<file path="src/rtl/raster_pkg.sv">
// Shared constants for the raster counter and the line-buffer blocks that
// consume its coordinates. Defaults describe a 640x480 VGA active window
// inside an 800x525 total raster.
package raster_pkg;

  localparam int H_W_DEF     = 10;
  localparam int V_W_DEF     = 10;
  localparam int FRAME_W_DEF = 8;

  localparam int H_LAST_DEF  = 799;
  localparam int V_LAST_DEF  = 524;

  localparam int WIN_X0_DEF  = 0;
  localparam int WIN_X1_DEF  = 639;
  localparam int WIN_Y0_DEF  = 0;
  localparam int WIN_Y1_DEF  = 479;

  // Inclusive range test, used for the active-window decode.
  function automatic logic in_range(input int v, input int lo, input int hi);
    return (v >= lo) && (v <= hi);
  endfunction

endpackage

</file>
<file path="src/rtl/raster_counter_if.sv">
// Control and position bus of the raster counter.
// win_valid exists only when RASTER_WINDOW_EN is defined.
interface raster_counter_if
  import raster_pkg::*;
#(
  parameter int H_W     = H_W_DEF,
  parameter int V_W     = V_W_DEF,
  parameter int FRAME_W = FRAME_W_DEF
);

  logic               clr;
  logic               enable;
  logic [H_W-1:0]     x_out;
  logic [V_W-1:0]     y_out;
  logic               eol;
  logic               eof;
  logic               frame_done;
  logic [FRAME_W-1:0] frame_cnt;
`ifdef RASTER_WINDOW_EN
  logic               win_valid;

  // Controller side: issues clear/advance, observes position.
  modport master (
    output clr, enable,
    input  x_out, y_out, eol, eof, frame_done, frame_cnt, win_valid
  );

  // Counter side.
  modport slave (
    input  clr, enable,
    output x_out, y_out, eol, eof, frame_done, frame_cnt, win_valid
  );
`else
  modport master (
    output clr, enable,
    input  x_out, y_out, eol, eof, frame_done, frame_cnt
  );

  modport slave (
    input  clr, enable,
    output x_out, y_out, eol, eof, frame_done, frame_cnt
  );
`endif

endinterface

</file>
<file path="src/rtl/mod_counter.sv">
// Modulo counter: counts 0..LAST on inc, wraps to 0, synchronous clear has
// priority. Any value above LAST (parameter mismatch) is forced to 0 on the
// next increment. tc flags the terminal count.
module mod_counter #(
  parameter int W    = 10,
  parameter int LAST = 799
) (
  input  logic         clk,
  input  logic         reset_n,
  input  logic         clr,
  input  logic         inc,
  output logic [W-1:0] cnt,
  output logic         tc
);

  localparam logic [W-1:0] LAST_V = W'(LAST);

  logic [W-1:0] cnt_q;
  logic [W-1:0] cnt_d;

  // Next count: clear, else wrap-or-increment, else hold.
  always_comb begin
    // NOTE: default assignment first so every path drives cnt_d; no latch.
    cnt_d = cnt_q;
    if (clr) begin
      cnt_d = '0;
    end else if (inc) begin
      cnt_d = (cnt_q >= LAST_V) ? '0 : cnt_q + 1'b1;
    end
  end

  // Count register.
  always_ff @(posedge clk or negedge reset_n) begin
    // NOTE: non-blocking assignments for all state so parallel registers see old values.
    if (!reset_n) cnt_q <= '0;
    else          cnt_q <= cnt_d;
  end

  assign cnt = cnt_q;
  assign tc  = (cnt_q == LAST_V);

endmodule

</file>
<file path="src/rtl/raster_counter.sv">
// Two-dimensional raster position counter: column x, row y, end-of-line and
// end-of-frame decodes, registered frame_done pulse and wrapping frame count.
// Optional feature macro: RASTER_WINDOW_EN adds a registered win_valid flag
// aligned with x_out/y_out.
module raster_counter
  import raster_pkg::*;
#(
  parameter int H_W     = H_W_DEF,
  parameter int V_W     = V_W_DEF,
  parameter int H_LAST  = H_LAST_DEF,
  parameter int V_LAST  = V_LAST_DEF,
  parameter int FRAME_W = FRAME_W_DEF,
  parameter int WIN_X0  = WIN_X0_DEF,
  parameter int WIN_X1  = WIN_X1_DEF,
  parameter int WIN_Y0  = WIN_Y0_DEF,
  parameter int WIN_Y1  = WIN_Y1_DEF
) (
  input logic              clk,
  input logic              reset_n,
  raster_counter_if.slave  bus
);

  localparam int FRAME_LAST = (1 << FRAME_W) - 1;

  if (longint'(H_LAST) >= (longint'(1) << H_W)) begin : g_h_chk
    $error("raster_counter: H_LAST=%0d does not fit in H_W=%0d bits", H_LAST, H_W);
  end
  if (longint'(V_LAST) >= (longint'(1) << V_W)) begin : g_v_chk
    $error("raster_counter: V_LAST=%0d does not fit in V_W=%0d bits", V_LAST, V_W);
  end
  if ((WIN_X0 > WIN_X1) || (WIN_Y0 > WIN_Y1)) begin : g_win_chk
    $error("raster_counter: empty active window");
  end

  logic [H_W-1:0]     x_cnt;
  logic [V_W-1:0]     y_cnt;
  logic [FRAME_W-1:0] frame_cnt;
  logic               x_tc;
  logic               y_tc;
  logic               eof;
  logic               frame_done_d;
  logic               frame_done_q;

  mod_counter #(.W(H_W), .LAST(H_LAST)) u_x_cnt (
    .clk     (clk),
    .reset_n (reset_n),
    .clr     (bus.clr),
    .inc     (bus.enable),
    .cnt     (x_cnt),
    .tc      (x_tc)
  );

  mod_counter #(.W(V_W), .LAST(V_LAST)) u_y_cnt (
    .clk     (clk),
    .reset_n (reset_n),
    .clr     (bus.clr),
    .inc     (bus.enable & x_tc),
    .cnt     (y_cnt),
    .tc      (y_tc)
  );

  // Frame counter wraps naturally at all-ones; its terminal count is not needed.
  mod_counter #(.W(FRAME_W), .LAST(FRAME_LAST)) u_frame_cnt (
    .clk     (clk),
    .reset_n (reset_n),
    .clr     (bus.clr),
    .inc     (bus.enable & eof),
    .cnt     (frame_cnt),
    .tc      ()
  );

  assign eof          = x_tc & y_tc;
  assign frame_done_d = ~bus.clr & bus.enable & eof;

  // One-cycle pulse following the advance that wraps the frame.
  always_ff @(posedge clk or negedge reset_n) begin
    if (!reset_n) frame_done_q <= 1'b0;
    else          frame_done_q <= frame_done_d;
  end

  assign bus.x_out      = x_cnt;
  assign bus.y_out      = y_cnt;
  assign bus.eol        = x_tc;
  assign bus.eof        = eof;
  assign bus.frame_done = frame_done_q;
  assign bus.frame_cnt  = frame_cnt;

`ifdef RASTER_WINDOW_EN
  localparam logic [H_W-1:0] H_LAST_V = H_W'(H_LAST);
  localparam logic [V_W-1:0] V_LAST_V = V_W'(V_LAST);
  localparam logic WIN_RST = in_range(0, WIN_X0, WIN_X1) && in_range(0, WIN_Y0, WIN_Y1);

  logic [H_W-1:0] x_nxt;
  logic [V_W-1:0] y_nxt;
  logic           win_d;
  logic           win_q;

  // Predict the counters' next position so win_valid lands with x_out/y_out.
  always_comb begin
    x_nxt = x_cnt;
    y_nxt = y_cnt;
    if (bus.clr) begin
      x_nxt = '0;
      y_nxt = '0;
    end else if (bus.enable) begin
      x_nxt = (x_cnt >= H_LAST_V) ? '0 : x_cnt + 1'b1;
      if (x_tc) y_nxt = (y_cnt >= V_LAST_V) ? '0 : y_cnt + 1'b1;
    end
    win_d = in_range(int'(x_nxt), WIN_X0, WIN_X1) && in_range(int'(y_nxt), WIN_Y0, WIN_Y1);
  end

  // Window flag register; clear lands on (0,0) and so matches the reset value.
  always_ff @(posedge clk or negedge reset_n) begin
    if (!reset_n) win_q <= WIN_RST;
    else          win_q <= win_d;
  end

  assign bus.win_valid = win_q;
`endif

endmodule

</file>
<file path="src/flat_wrapper.sv">
// flat-port wrapper written by rule: the top's interface ports become plain ports
module raster_counter_flat import raster_pkg::*;
#(
  parameter int H_W     = H_W_DEF,
  parameter int V_W     = V_W_DEF,
  parameter int H_LAST  = H_LAST_DEF,
  parameter int V_LAST  = V_LAST_DEF,
  parameter int FRAME_W = FRAME_W_DEF,
  parameter int WIN_X0  = WIN_X0_DEF,
  parameter int WIN_X1  = WIN_X1_DEF,
  parameter int WIN_Y0  = WIN_Y0_DEF,
  parameter int WIN_Y1  = WIN_Y1_DEF
)
  (clk, reset_n, bus_clr, bus_enable, bus_x_out, bus_y_out, bus_eol, bus_eof, bus_frame_done, bus_frame_cnt);
  raster_counter_if #(.H_W(H_W), .V_W(V_W), .FRAME_W(FRAME_W)) bus_i ();
  input logic clk;
  input logic reset_n;
  input wire logic [$bits(bus_i.clr)-1:0] bus_clr;
  input wire logic [$bits(bus_i.enable)-1:0] bus_enable;
  output wire logic [$bits(bus_i.x_out)-1:0] bus_x_out;
  output wire logic [$bits(bus_i.y_out)-1:0] bus_y_out;
  output wire logic [$bits(bus_i.eol)-1:0] bus_eol;
  output wire logic [$bits(bus_i.eof)-1:0] bus_eof;
  output wire logic [$bits(bus_i.frame_done)-1:0] bus_frame_done;
  output wire logic [$bits(bus_i.frame_cnt)-1:0] bus_frame_cnt;
  assign bus_i.clr = bus_clr;
  assign bus_i.enable = bus_enable;
  assign bus_x_out = bus_i.x_out;
  assign bus_y_out = bus_i.y_out;
  assign bus_eol = bus_i.eol;
  assign bus_eof = bus_i.eof;
  assign bus_frame_done = bus_i.frame_done;
  assign bus_frame_cnt = bus_i.frame_cnt;
  raster_counter #(.H_W(H_W), .V_W(V_W), .H_LAST(H_LAST), .V_LAST(V_LAST), .FRAME_W(FRAME_W), .WIN_X0(WIN_X0), .WIN_X1(WIN_X1), .WIN_Y0(WIN_Y0), .WIN_Y1(WIN_Y1)) u_core (.clk(clk), .reset_n(reset_n), .bus(bus_i));
endmodule
</file>
<file path="config.mk">
export PLATFORM = asap7
export DESIGN_NAME = raster_counter_flat
export DESIGN_NICKNAME = d
export VERILOG_FILES = /design/src/rtl/raster_pkg.sv /design/src/rtl/raster_counter_if.sv /design/src/rtl/mod_counter.sv /design/src/rtl/raster_counter.sv /design/src/flat_wrapper.sv
export SDC_FILE = /design/constraint.sdc
export NUM_CORES = 1
export LEC_CHECK = 0
export ABC_AREA = 1
export BUFFER_PORTS_ARGS = -buffer_cell BUFx2_ASAP7_75t_R
export CAP_MARGIN = 20
export CORE_MARGIN = 0.5
export CORE_UTILIZATION = 40
export CORNER = WC
export CTS_CLUSTER_SIZE = 14
export DETAILED_ROUTE_END_ITERATION = 6
export PLACE_DENSITY = 0.6
export SLEW_MARGIN = 30
export SYNTH_ARGS = -nofsm -noshare
export SYNTH_HDL_FRONTEND = slang
export SYNTH_SLANG_ARGS = --single-unit
</file>
<file path="constraint.sdc">
# times in ps, capacitances in fF
create_clock -name clk -period 520 [get_ports clk]
set_input_delay 104 -clock clk [delete_from_list [all_inputs] [get_ports clk]]
set_output_delay 104 -clock clk [all_outputs]
set_load 2 [all_outputs]
</file>
* Word level (Yosys, flattened, before mapping)
Cells that the tools add are included.
** Word-level totals
- Bits in registers :: 29
- Latch bits :: 0
- Memory bits (writable) :: 0
- Bits in read-only memories :: 0
- Input bits :: 4
- Word-level logic and storage cells :: 30
- Memories :: 0
** Cells by class
- Add/subtract/negate cells :: 3
- Multiply operators :: 0
- Div/mod/pow operators :: 0
- Magnitude comparators :: 3
- Equal/unequal tests :: 2
- Shift-type cells :: 0
- Multiplexer cells :: 9
- Bitwise gates (word level) :: 6
- Reduce and logical (&&, ||, !) cells :: 3
** Operator list (number)
- 2-to-1 mux 10 bit :: 6
- 2-to-1 mux 8 bit :: 3
- adder 10 x 1 -> 10 bit (second input constant) :: 2
- == test 10 bit (second input constant) :: 2
- greater-or-equal comparator 10 bit (second input constant) :: 2
- adder 8 x 1 -> 8 bit (second input constant) :: 1
- greater-or-equal comparator 8 bit (second input constant) :: 1
- nonzero test 2 bit :: 3
- bitwise AND 1 bit :: 5
- NOT 1 bit :: 1

* Depth between registers and ports, before layout
Gate-level depths: netlist (run 1).
- Depth in word-level cells :: 5
- Depth in mapped cells :: 8
- Gate-level depth less buffers :: 8

* Cells and area by module
A second synthesis (run 1) with hierarchy kept.
** Second synthesis, totals
- Cells, all modules :: 196
- Area total of the unflattened synthesis :: 27.148 um2
** By module, submodules not included
- mod_counter (u_core.u_y_cnt) :: times used 1, cells an instance 72, area each 9.681 um2, sequential area each 3.791 um2
- mod_counter (u_core.u_x_cnt) :: times used 1, cells an instance 62, area each 8.952 um2, sequential area each 3.791 um2
- mod_counter (u_core.u_frame_cnt) :: times used 1, cells an instance 52, area each 7.509 um2, sequential area each 3.033 um2
- raster_counter :: times used 1, cells an instance 10, area each 1.006 um2, sequential area each 0.379 um2

* Worst setup path before layout (run 1)
No wires, ideal clock.
- Kind :: register -> register
- Start :: register u_core.u_y_cnt.cnt_q[7] (netlist: u_core.u_y_cnt.cnt[7])
- End :: register u_core.u_frame_cnt.cnt_q[7] (netlist: u_core.u_frame_cnt.cnt[7])
- Arrival :: 343.3 ps
- Required time :: 483.0 ps
- Setup slack :: 139.6 ps
- Stages on the path, launching flop included :: 7
- Period minus slack after synthesis :: 380.4 ps
- Path through :: DFFASRHQNx1 AND2x2 NAND3x1 NOR2x2 AOI21x1 NAND2x1 NAND2x1
** Between the ends
- Longest elaborated chain between the ends :: 4
** Ends and longest elaborated chain
- start: declaration :: line mod_counter.sv:18 : logic [W-1:0] cnt_q;
- start signal: assignment :: line mod_counter.sv:36 : else cnt_q <= cnt_d;
- == test 10 bit :: line mod_counter.sv:40 : assign tc = (cnt_q == LAST_V);
- bitwise AND 1 bit :: line raster_counter.sv:72 : assign eof = x_tc & y_tc;
- bitwise AND 1 bit :: line raster_counter.sv:67 : .inc (bus.enable & eof),
- nonzero test 2 bit (no source line)
- end signal: assignment :: line mod_counter.sv:36
- end: declaration :: line mod_counter.sv:18
No other way between the ends.
A chain may end at the register's enable or synchronous reset.

* Worst setup path in the final report (run 1)
- Start :: register u_core.u_y_cnt.cnt_q[4] (netlist: u_core.u_y_cnt.cnt[4])
- End :: output bus_eof
** Between the ends
- Longest elaborated chain between the ends :: 2
** Ends and longest elaborated chain
- == test 10 bit :: line mod_counter.sv:40
- bitwise AND 1 bit :: line raster_counter.sv:72
- end: declaration :: line flat_wrapper.sv:23 : output wire logic [$bits(bus_i.eof)-1:0] bus_eof;
No other way between the ends.

==> results of run 1 <==
[logic make-up (layout without fill, tap and decap cells)]
group / after synthesis / in the layout / synth area share [%]
and+or+nand+nor: 123 / 123 / 41.1
buffers and inverters: 41 / 83 / 6.91
AOI/OAI and AO/OA: 31 / 31 / 11.7
DFF: 29 / 29 / 36.5
xor gates and xnor gates: 7 / 7 / 3.72
other: 1 / 29 / 0.145
[area by class of cell]
cell class / count / area (sq um) / share of cell area (%)
repair buffers: 37 / 2.90 / 7.95
well taps: 64 / 1.87 / 5.11
tie cells: 29 / 1.27 / 3.48
multi-input cells: 161 / 17.0 / 46.7
inverters: 39 / 1.82 / 4.99
flip-flops and latches: 29 / 11.0 / 30.1
clock buffers: 7 / 0.612 / 1.68
[cells in the mapped netlist, types with 2 or more instances]
library cell	count	area [sq um]
OAI21x1	19	2.22
NAND3x2	2	0.583
NOR2x1	27	2.36
DFFASRHQNx1	29	11.0
NAND2x2	3	0.437
AND2x2	6	0.525
AND3x1	17	1.49
INVx1	33	1.44
NAND2x1	53	4.64
INVx2	5	0.292
AOI21x1	5	0.583
NAND3x1	3	0.481
AND2x4	2	0.292
XOR2x2	6	0.962
NOR3x1	3	0.481
NOR2x2	5	0.729
AO21x1	5	0.437
[per-layer routing]
layer	up-vias	routed length, um	GRT usage, %
M1	818	-	-
M6	0	0	0
M2	1082	212	17.3
M7	-	0	0
M3	60	245	14.5
M4	23	27	2.08
M5	0	13	2.20
[per-stage QoR]
| stage | worst slack, ps | cell area [sq um] |
|---|---|---|
| after detailed placement | 86.1 | 35.5 |
| after global routing | 6.85 | 36.5 |
| after CTS | 20.7 | 36.1 |
| after global placement | 95.4 | 35.5 |
| final | 25.7 | 36.5 |
| after floorplan | 140 | 31.4 |
[registers in the layout, indices dropped and copies added (netlist names)]
signal	cells
u_core.u_y_cnt.cnt	10
u_core.u_frame_cnt.cnt	8
u_core.u_x_cnt.cnt	10
u_core.bus.frame_done	1
[critical path, delay by kind of cell (launching register included)]
family / cells / cell delay, ps
flip-flops: 1 / 129
buffers and inverters: 1 / 32
AND/OR/NAND/NOR: 4 / 156
[path summary, 6_finish.rpt]
check / end / slack, ps / cells past startpoint
worst max-delay path: bus_eof / 26 / 5
worst min-delay path: u_core.u_frame_cnt.cnt[3] / 18 / 1
worst max register to register: u_core.u_y_cnt.cnt[8] / 84 / 6
worst min register to register: u_core.u_y_cnt.cnt[1] / 95 / 1
max in group asynchronous: u_core.u_x_cnt.cnt[5] / 392 / 3
min in group clk: u_core.bus.frame_done / 69 / 2
[power by group through the flow]
| stage | Sequential, mW | Combinational (mW) | Clock [mW] |
|---|---|---|---|
| CTS | 0.0344 | 0.0182 | 0.0316 |
| detailed placement | 0.0354 | 0.0182 | 0 |
| finish | 0.0344 | 0.0186 | 0.0308 |
| floorplan | 0.0351 | 0.0141 | 0 |
| global route | 0.0346 | 0.0199 | 0.0333 |
| global placement | 0.0354 | 0.0181 | 0 |
==> impl_metrics.csv, run 1 <==
group,metric,value,unit
cts,cts_resized,0,
drt,wl_per_cell,1.36,um
cts,clk_latency,72,ps
cells_and_area,nets,306,
cells_and_area,area_growth,21.0,%
cells_and_area,layout_commonest_cell,"NAND2x1",
yosys,async_flop_share,100,%
critical_path,critPathArrivalTime,390,ps
yosys,syn-cell-area,30.2,sq um
timing,maxSlewViolCount,0,
critical_path,worst_setup_path_end_kind,"output port",
placement,dpl.cell_count,357,
yosys,synth_top_flop_cell,"DFFASRHQNx1",
yosys,yosys_warnings,1,
power,switchingPower,0.0306,mW
power,p_sw_share,36.5,%
timing,final-setup-viol-count,0,
placement,dp_hpwl,377,um
grt,grt-ovfl-total,0,
die,core,74.6,sq um
drt,firstDrtPassIters,2,
power,seqPwrFrac,41.0,%
cells_and_area,final_cell_mix,"53 x NAND2x1, 41 x BUFx2, 33 x INVx1, 29 x DFFASRHQNx1, 29 x TIEHIx1",
yosys,ys_seq_elements,29,
cts,htreeDepth,2,
timing,max_slew_margin,37.2,%
yosys,synth-seq-area-share,36.5,%
power,p_int,0.0528,mW
cts,path_clk_slew,41,ps
grt,grt_pass1_wl,853,um
critical_path,crit_chain,"AND2x2, NAND3x1, NOR2x2, AND2x4, BUFx2",
power,leakage,395,nW
critical_path,required,416,ps
timing,max_freq,2020,MHz
grt,grt_pass1_vias,1936,
die,num_rows,32,
cells_and_area,drive_above_1_share,25.8,%
drt,ant_nets,0,
timing,hold_ws,17.9,ps
timing,grt_setup_unrepaired,"no",
yosys,synth_area_per_cell,0.130,sq um
power,power,0.0838,mW
drt,dr.first_iter.drc_count,11,
timing,hold_viol_final,0,
timing,worst_slew_pin_slew,201,ps
timing,worst_clock_skew,5.38,ps
grt,grt_max_degree,30,
timing,fin_tns_setup,0,ps
power,power_frac_comb,22.3,%
hold_path,hold_class,"input pin to async pin",
die,num_io_pins,35,
cells_and_area,fin_util,48.9,%
critical_path,worst_path_largest_cell_delay,129,ps
placement,place_congestion,0.505,
cts,ctsHoldBuffers,0,
critical_path,critPathSlowestCell,"DFFASRHQNx1",
timing,period_share,95.0,%
cts,cts.sinks,29,
die,die_area,93.7,sq um
cells_and_area,stdcell_count,366,
critical_path,cp-start-kind,"flop",
job,drv_cap,0,
run_status,outcome,"completed",
cts,cts_tree,"built",
drt,viasPerCell,5.42,
cells_and_area,antenna_cells,0,
yosys,syn_inst,232,
cts,cts_setup_buffers,0,
drt,wl,499,um
power,power_density,2300,nW/um^2
power,ir_drop,0.728,mV
die,die_w,9.68,um
placement,io_buffers,34,
cells_and_area,fill_cells,443,
cts,clock_path_buffers,2,
power,clockPowerShare,36.7,%
yosys,ys_types,26,
grt,grt_usage,7.38,%
die,die_y,9.68,um
critical_path,crit_type,"flop to output port",
critical_path,crit_path_start,"u_core.u_y_cnt.cnt[4]",
timing,fin_crit,494,ps
cts,cts_root_buf,"BUFx2",
critical_path,crit_fanout,5,
drt,drc,0,
cts,cts_buffers,5,
die,start_util,40.4,%
critical_path,r2r_start,"u_core.u_x_cnt.cnt[0]",
drt,route.vias.total,1983,
No activity file was read; power rests on OpenSTA's default activity.
==> run 2, diff against run 1 <==
--- a/config.mk
+++ b/config.mk
@@ -13,7 +13,7 @@
 export CORNER = WC
 export CTS_CLUSTER_SIZE = 14
 export DETAILED_ROUTE_END_ITERATION = 6
-export PLACE_DENSITY = 0.6
+export SETUP_SLACK_MARGIN = 30.0
 export SLEW_MARGIN = 30
 export SYNTH_ARGS = -nofsm -noshare
 export SYNTH_HDL_FRONTEND = slang
==> impl_metrics.csv, run 2 (synthesized netlist as in run 1, its figures left out) <==
group,metric,value,unit
timing,max_slew_margin,37.3,%
timing,max_freq,2140,MHz
run_status,outcome,"completed",
grt,grt_pass1_wl,859,um
grt,grt_usage,7.44,%
cts,clock_path_buffers,2,
power,p_int,0.0533,mW
critical_path,timing.rr.end,"u_core.u_y_cnt.cnt[8]",
cells_and_area,final_cell_mix,"53 x BUFx2, 52 x NAND2x1, 33 x INVx1, 29 x DFFASRHQNx1, 29 x TIEHIx1",
die,core,74.6,sq um
power,clockPowerShare,36.5,%
drt,drc,0,
die,num_io_pins,35,
power,leakage,415,nW
power,p_sw_share,36.4,%
power,seqPwrFrac,40.6,%
cts,cts_tree,"built",
timing,hold_viol_final,0,
cells_and_area,fin_util,50.1,%
critical_path,worst_setup_path_end_kind,"output port",
cts,cts.sinks,29,
drt,dr.first_iter.drc_count,12,
critical_path,crit_type,"flop to output port",
power,ir_drop,0.728,mV
drt,route.vias.total,2026,
critical_path,cp-start-kind,"flop",
timing,fin_crit,468,ps
critical_path,crit_chain,"NOR2x2, AND2x4, NAND2x2, NOR2x2, AND2x4, BUFx2",
timing,maxSlewViolCount,0,
cells_and_area,area_growth,24.1,%
cts,path_clk_slew,41,ps
cells_and_area,drive_above_1_share,29.0,%
grt,grt-ovfl-total,0,
timing,worst_slew_pin_slew,201,ps
cells_and_area,fill_cells,444,
cells_and_area,multi_input_area,17.1,sq um
drt,firstDrtPassIters,2,
timing,fin_tns_setup,0,ps
timing,grt_setup_unrepaired,"no",
die,die_w,9.68,um
die,die_y,9.68,um
cts,cts_buffers,5,
grt,grt_pass1_vias,1954,
drt,wl,505,um
cells_and_area,nets,318,
placement,io_buffers,34,
die,num_rows,32,
grt,grt_max_degree,30,
cts,clk_latency,72,ps
timing,final-setup-viol-count,0,
drt,viasPerCell,5.36,
timing,period_share,90.0,%
critical_path,r2r_slack,72,ps
cells_and_area,antenna_cells,0,
critical_path,reg2reg_depth,7,
timing,worst_clock_skew,5.23,ps
critical_path,crit_fanout,4,
drt,ant_nets,0,
cts,htreeDepth,2,
critical_path,critPathSlowestCell,"DFFASRHQNx1",
placement,place_congestion,0.505,
power,power_density,2250,nW/um^2
hold_path,hold_class,"input pin to async pin",
job,drv_cap,0,
critical_path,required,416,ps
drt,wl_per_cell,1.34,um
placement,dp_hpwl,377,um
die,start_util,40.4,%
critical_path,worst_path_largest_cell_delay,120,ps
cells_and_area,layout_commonest_cell,"BUFx2",
cts,cts_root_buf,"BUFx2",
die,die_area,93.7,sq um
power,switchingPower,0.0307,mW
cells_and_area,seq_area,11.0,sq um
power,power_frac_comb,23.0,%
critical_path,r2r_start,"u_core.u_x_cnt.cnt[1]",
critical_path,critPathArrivalTime,364,ps
-- run 2: metal layers --
| layer | GRT usage, % | routed length (um) | vias to the layer above |
|---|---|---|---|
| M7 | 0 | 0 | - |
| M6 | 0 | 0 | 0 |
| M5 | 2.20 | 13 | 0 |
| M4 | 2.08 | 27 | 23 |
| M3 | 14.6 | 248 | 67 |
| M2 | 17.4 | 215 | 1094 |
| M1 | - | - | 842 |
-- run 2: worst max-delay path, delay by kind of cell (launching register included) --
kind	cells	cell delay, ps
buffers and inverters	1	32
flip-flops	1	120
AND/OR/NAND/NOR	5	138
-- run 2: timing repair --
action                                  in CTS  in global routing
setup buffers                                3                  9
pin swaps                                    0                  3
gates resized for setup                      0                  1
endpoints found under the setup margin       1                  1
hold buffers                                 0                  0
-- run 2: worst max path at each step --
| stage | start | end | slack, ps | depth (start not counted) |
|---|---|---|---|---|
| CTS | u_core.u_x_cnt.cnt[1] | bus_eof | 31 | 5 |
| global route | u_core.u_y_cnt.cnt[2] | bus_eof | 34 | 6 |
| global placement | u_core.u_x_cnt.cnt[0] | u_core.u_y_cnt.cnt[7] | 95 | 6 |
| finish | u_core.u_y_cnt.cnt[2] | bus_eof | 52 | 6 |
| detailed placement | u_core.u_x_cnt.cnt[0] | u_core.u_y_cnt.cnt[8] | 86 | 6 |
| floorplan | u_core.u_y_cnt.cnt[7] | u_core.u_frame_cnt.cnt[7] | 140 | 6 |
-- run 2: layout make-up --
class                      count  area share, %
multi-input combinational    161           45.7
sequential                    29           29.4
timing repair buffer          49           10.1
tap                           64           4.99
inverter                      39           4.87
tie                           29           3.39
clock buffer                   7           1.64
-- run 2: power by group through the flow --
stage | sequential (mW) | combinational (mW) | clock (mW)
floorplan | 0.0351 | 0.0141 | 0
finish | 0.0342 | 0.0194 | 0.0308
global placement | 0.0354 | 0.0181 | 0
detailed placement | 0.0354 | 0.0182 | 0
CTS | 0.0343 | 0.0185 | 0.0316
global route | 0.0344 | 0.0206 | 0.0333
-- run 2: metrics by stage --
stage          instance area (sq um)  setup WS, ps  total power [mW]  std cells  hold slack, ps
2_1_floorplan                   31.4           140            0.0492        260            75.8
3_3_place_gp                    35.5          95.4            0.0535        357            94.8
3_5_place_dp                    35.5          86.1            0.0536        357            96.2
4_1_cts                         36.4          30.5            0.0844        367            63.9
5_1_grt                         37.4          33.5            0.0883        378            12.7
6_report                        37.4          52.2            0.0844        378            17.9
==> run 3, diff against run 2 <==
--- a/config.mk
+++ b/config.mk
@@ -13,6 +13,7 @@
 export CORNER = WC
 export CTS_CLUSTER_SIZE = 14
 export DETAILED_ROUTE_END_ITERATION = 6
+export MAX_ROUTING_LAYER = M5
 export SETUP_SLACK_MARGIN = 30.0
 export SLEW_MARGIN = 30
 export SYNTH_ARGS = -nofsm -noshare
==> impl_metrics.csv, run 3 (synthesized netlist as in run 1, its figures left out) <==
group,metric,value,unit
run_status,outcome,"completed",
cts,clk_latency,74,ps
grt,grt_pass1_vias,1970,
timing,max_slew_margin,36.3,%
cells_and_area,nets,323,
die,die_w,9.68,um
placement,dpl.cell_count,357,
timing,hold_viol_final,0,
die,die_area,93.7,sq um
power,switchingPower,0.0305,mW
timing,final-setup-viol-count,0,
cts,cts_buffers,5,
job,drv_cap,0,
timing,worst_clock_skew,7.80,ps
power,p_sw_share,36.3,%
timing,period_share,89.9,%
timing,fin_tns_setup,0,ps
cells_and_area,drive_above_1_share,29.9,%
drt,drc,0,
placement,dpl_worst_slack,87.9,ps
cts,htreeDepth,2,
timing,worst_slew_pin_slew,204,ps
placement,place_congestion,0.533,
critical_path,worst_setup_path_end_kind,"output port",
drt,m4RoutedLength,30,um
cts,ctsHoldBuffers,0,
die,num_rows,32,
grt,grt-ovfl-total,0,
cells_and_area,layout_commonest_cell,"BUFx2",
power,p_int,0.0532,mW
drt,route.vias.total,2063,
cells_and_area,fin_util,50.6,%
grt,grt_usage,9.76,%
cts,path_clk_slew,37,ps
critical_path,crit_fanout,4,
die,start_util,40.4,%
grt,grt_max_degree,30,
grt,grt_pass1_wl,866,um
drt,wl,509,um
cts,clock_path_buffers,2,
timing,layout_setup_ws,52.6,ps
cts,cts_root_buf,"BUFx2",
cells_and_area,fin_area,37.7,sq um
critical_path,crit_type,"flop to output port",
power,power,0.0841,mW
placement,io_buffers,34,
critical_path,cp-start-kind,"flop",
power,leakage,423,nW
timing,grt_setup_unrepaired,"no",
power,clockPowerShare,36.1,%
cells_and_area,antenna_cells,0,
cts,cts.sinks,29,
drt,wl_per_cell,1.33,um
drt,firstDrtPassIters,2,
power,power_density,2230,nW/um^2
hold_path,hold_class,"input pin to async pin",
timing,fin_crit,467,ps
power,seqPwrFrac,40.7,%
critical_path,critPathArrivalTime,363,ps
drt,ant_nets,0,
cts,cts_tree,"built",
placement,place_area,35.5,sq um
drt,dr_wl_m3,246,um
critical_path,required,416,ps
power,power_frac_comb,23.2,%
drt,drt-m2-wl,217,um
timing,hold_ws,19.4,ps
placement,dp_hpwl,374,um
cells_and_area,final_cell_mix,"57 x BUFx2, 52 x NAND2x1, 33 x INVx1, 29 x DFFASRHQNx1, 29 x TIEHIx1",
die,die_y,9.68,um
timing,max_freq,2140,MHz
timing,maxSlewViolCount,0,
drt,viasPerCell,5.40,
cells_and_area,area_growth,25.2,%
die,num_io_pins,35,
power,ir_drop,0.817,mV
drt,dr.first_iter.drc_count,10,
cells_and_area,stdcell_count,382,
die,core,74.6,sq um
## run 3: area by class of cell
| type | count | area (sq um) |
|---|---|---|
| clock buffer | 6 | 0.569 |
| timing repair buffer | 54 | 4.14 |
| tie | 29 | 1.27 |
| tap | 64 | 1.87 |
| fill | 453 | 36.9 |
| inverter | 39 | 1.82 |
| multi-input combinational | 161 | 17.1 |
| sequential | 29 | 11.0 |
## run 3: critical path, cell delays in order (launching register included)
cell,delay (ps)
DFFASRHQNx1,119
NOR2x2,32
AND2x4,37
NAND2x2,18
NOR2x2,19
AND2x4,34
BUFx2,32
## run 3: power by group through the flow
| stage | sequential (mW) | clock (mW) | combinational (mW) |
|---|---|---|---|
| 2_1_floorplan | 0.0351 | 0 | 0.0141 |
| 3_3_place_gp | 0.0354 | 0 | 0.0181 |
| 3_5_place_dp | 0.0354 | 0 | 0.0181 |
| 4_1_cts | 0.0343 | 0.0314 | 0.0185 |
| 5_1_grt | 0.0344 | 0.0332 | 0.0208 |
| 6_report | 0.0342 | 0.0304 | 0.0195 |
## run 3: worst paths after layout
kind / startpoint / endpoint / slack (ps) / cells after the start
setup / recovery: u_core.u_y_cnt.cnt[2] / bus_eof / 53 / 6
hold / removal: reset_n / u_core.u_y_cnt.cnt[3] / 19 / 1
setup reg to reg: u_core.u_x_cnt.cnt[1] / u_core.u_y_cnt.cnt[0] / 72 / 7
hold reg to reg: u_core.u_y_cnt.cnt[1] / u_core.u_y_cnt.cnt[1] / 94 / 1
max in group asynchronous: reset_n / u_core.u_x_cnt.cnt[5] / 435 / 2
min in group clk: bus_enable / u_core.bus.frame_done / 69 / 2
## run 3: metal layers
metal	up-vias	global-route usage (%)	part of all wire [%]
M5	0	2.25	2.8
M3	72	14.4	48
M6	0	-	0
M7	-	-	0
M1	851	-	-
M2	1118	17.9	43
M4	22	2.30	5.9
## run 3: timing repair
| action | in CTS | in global routing |
|---|---|---|
| endpoints found under the setup margin | 1 | 1 |
| gates resized for setup | 0 | 1 |
| pin swaps | 0 | 4 |
| gates cloned | 0 | 0 |
| setup buffers | 3 | 14 |
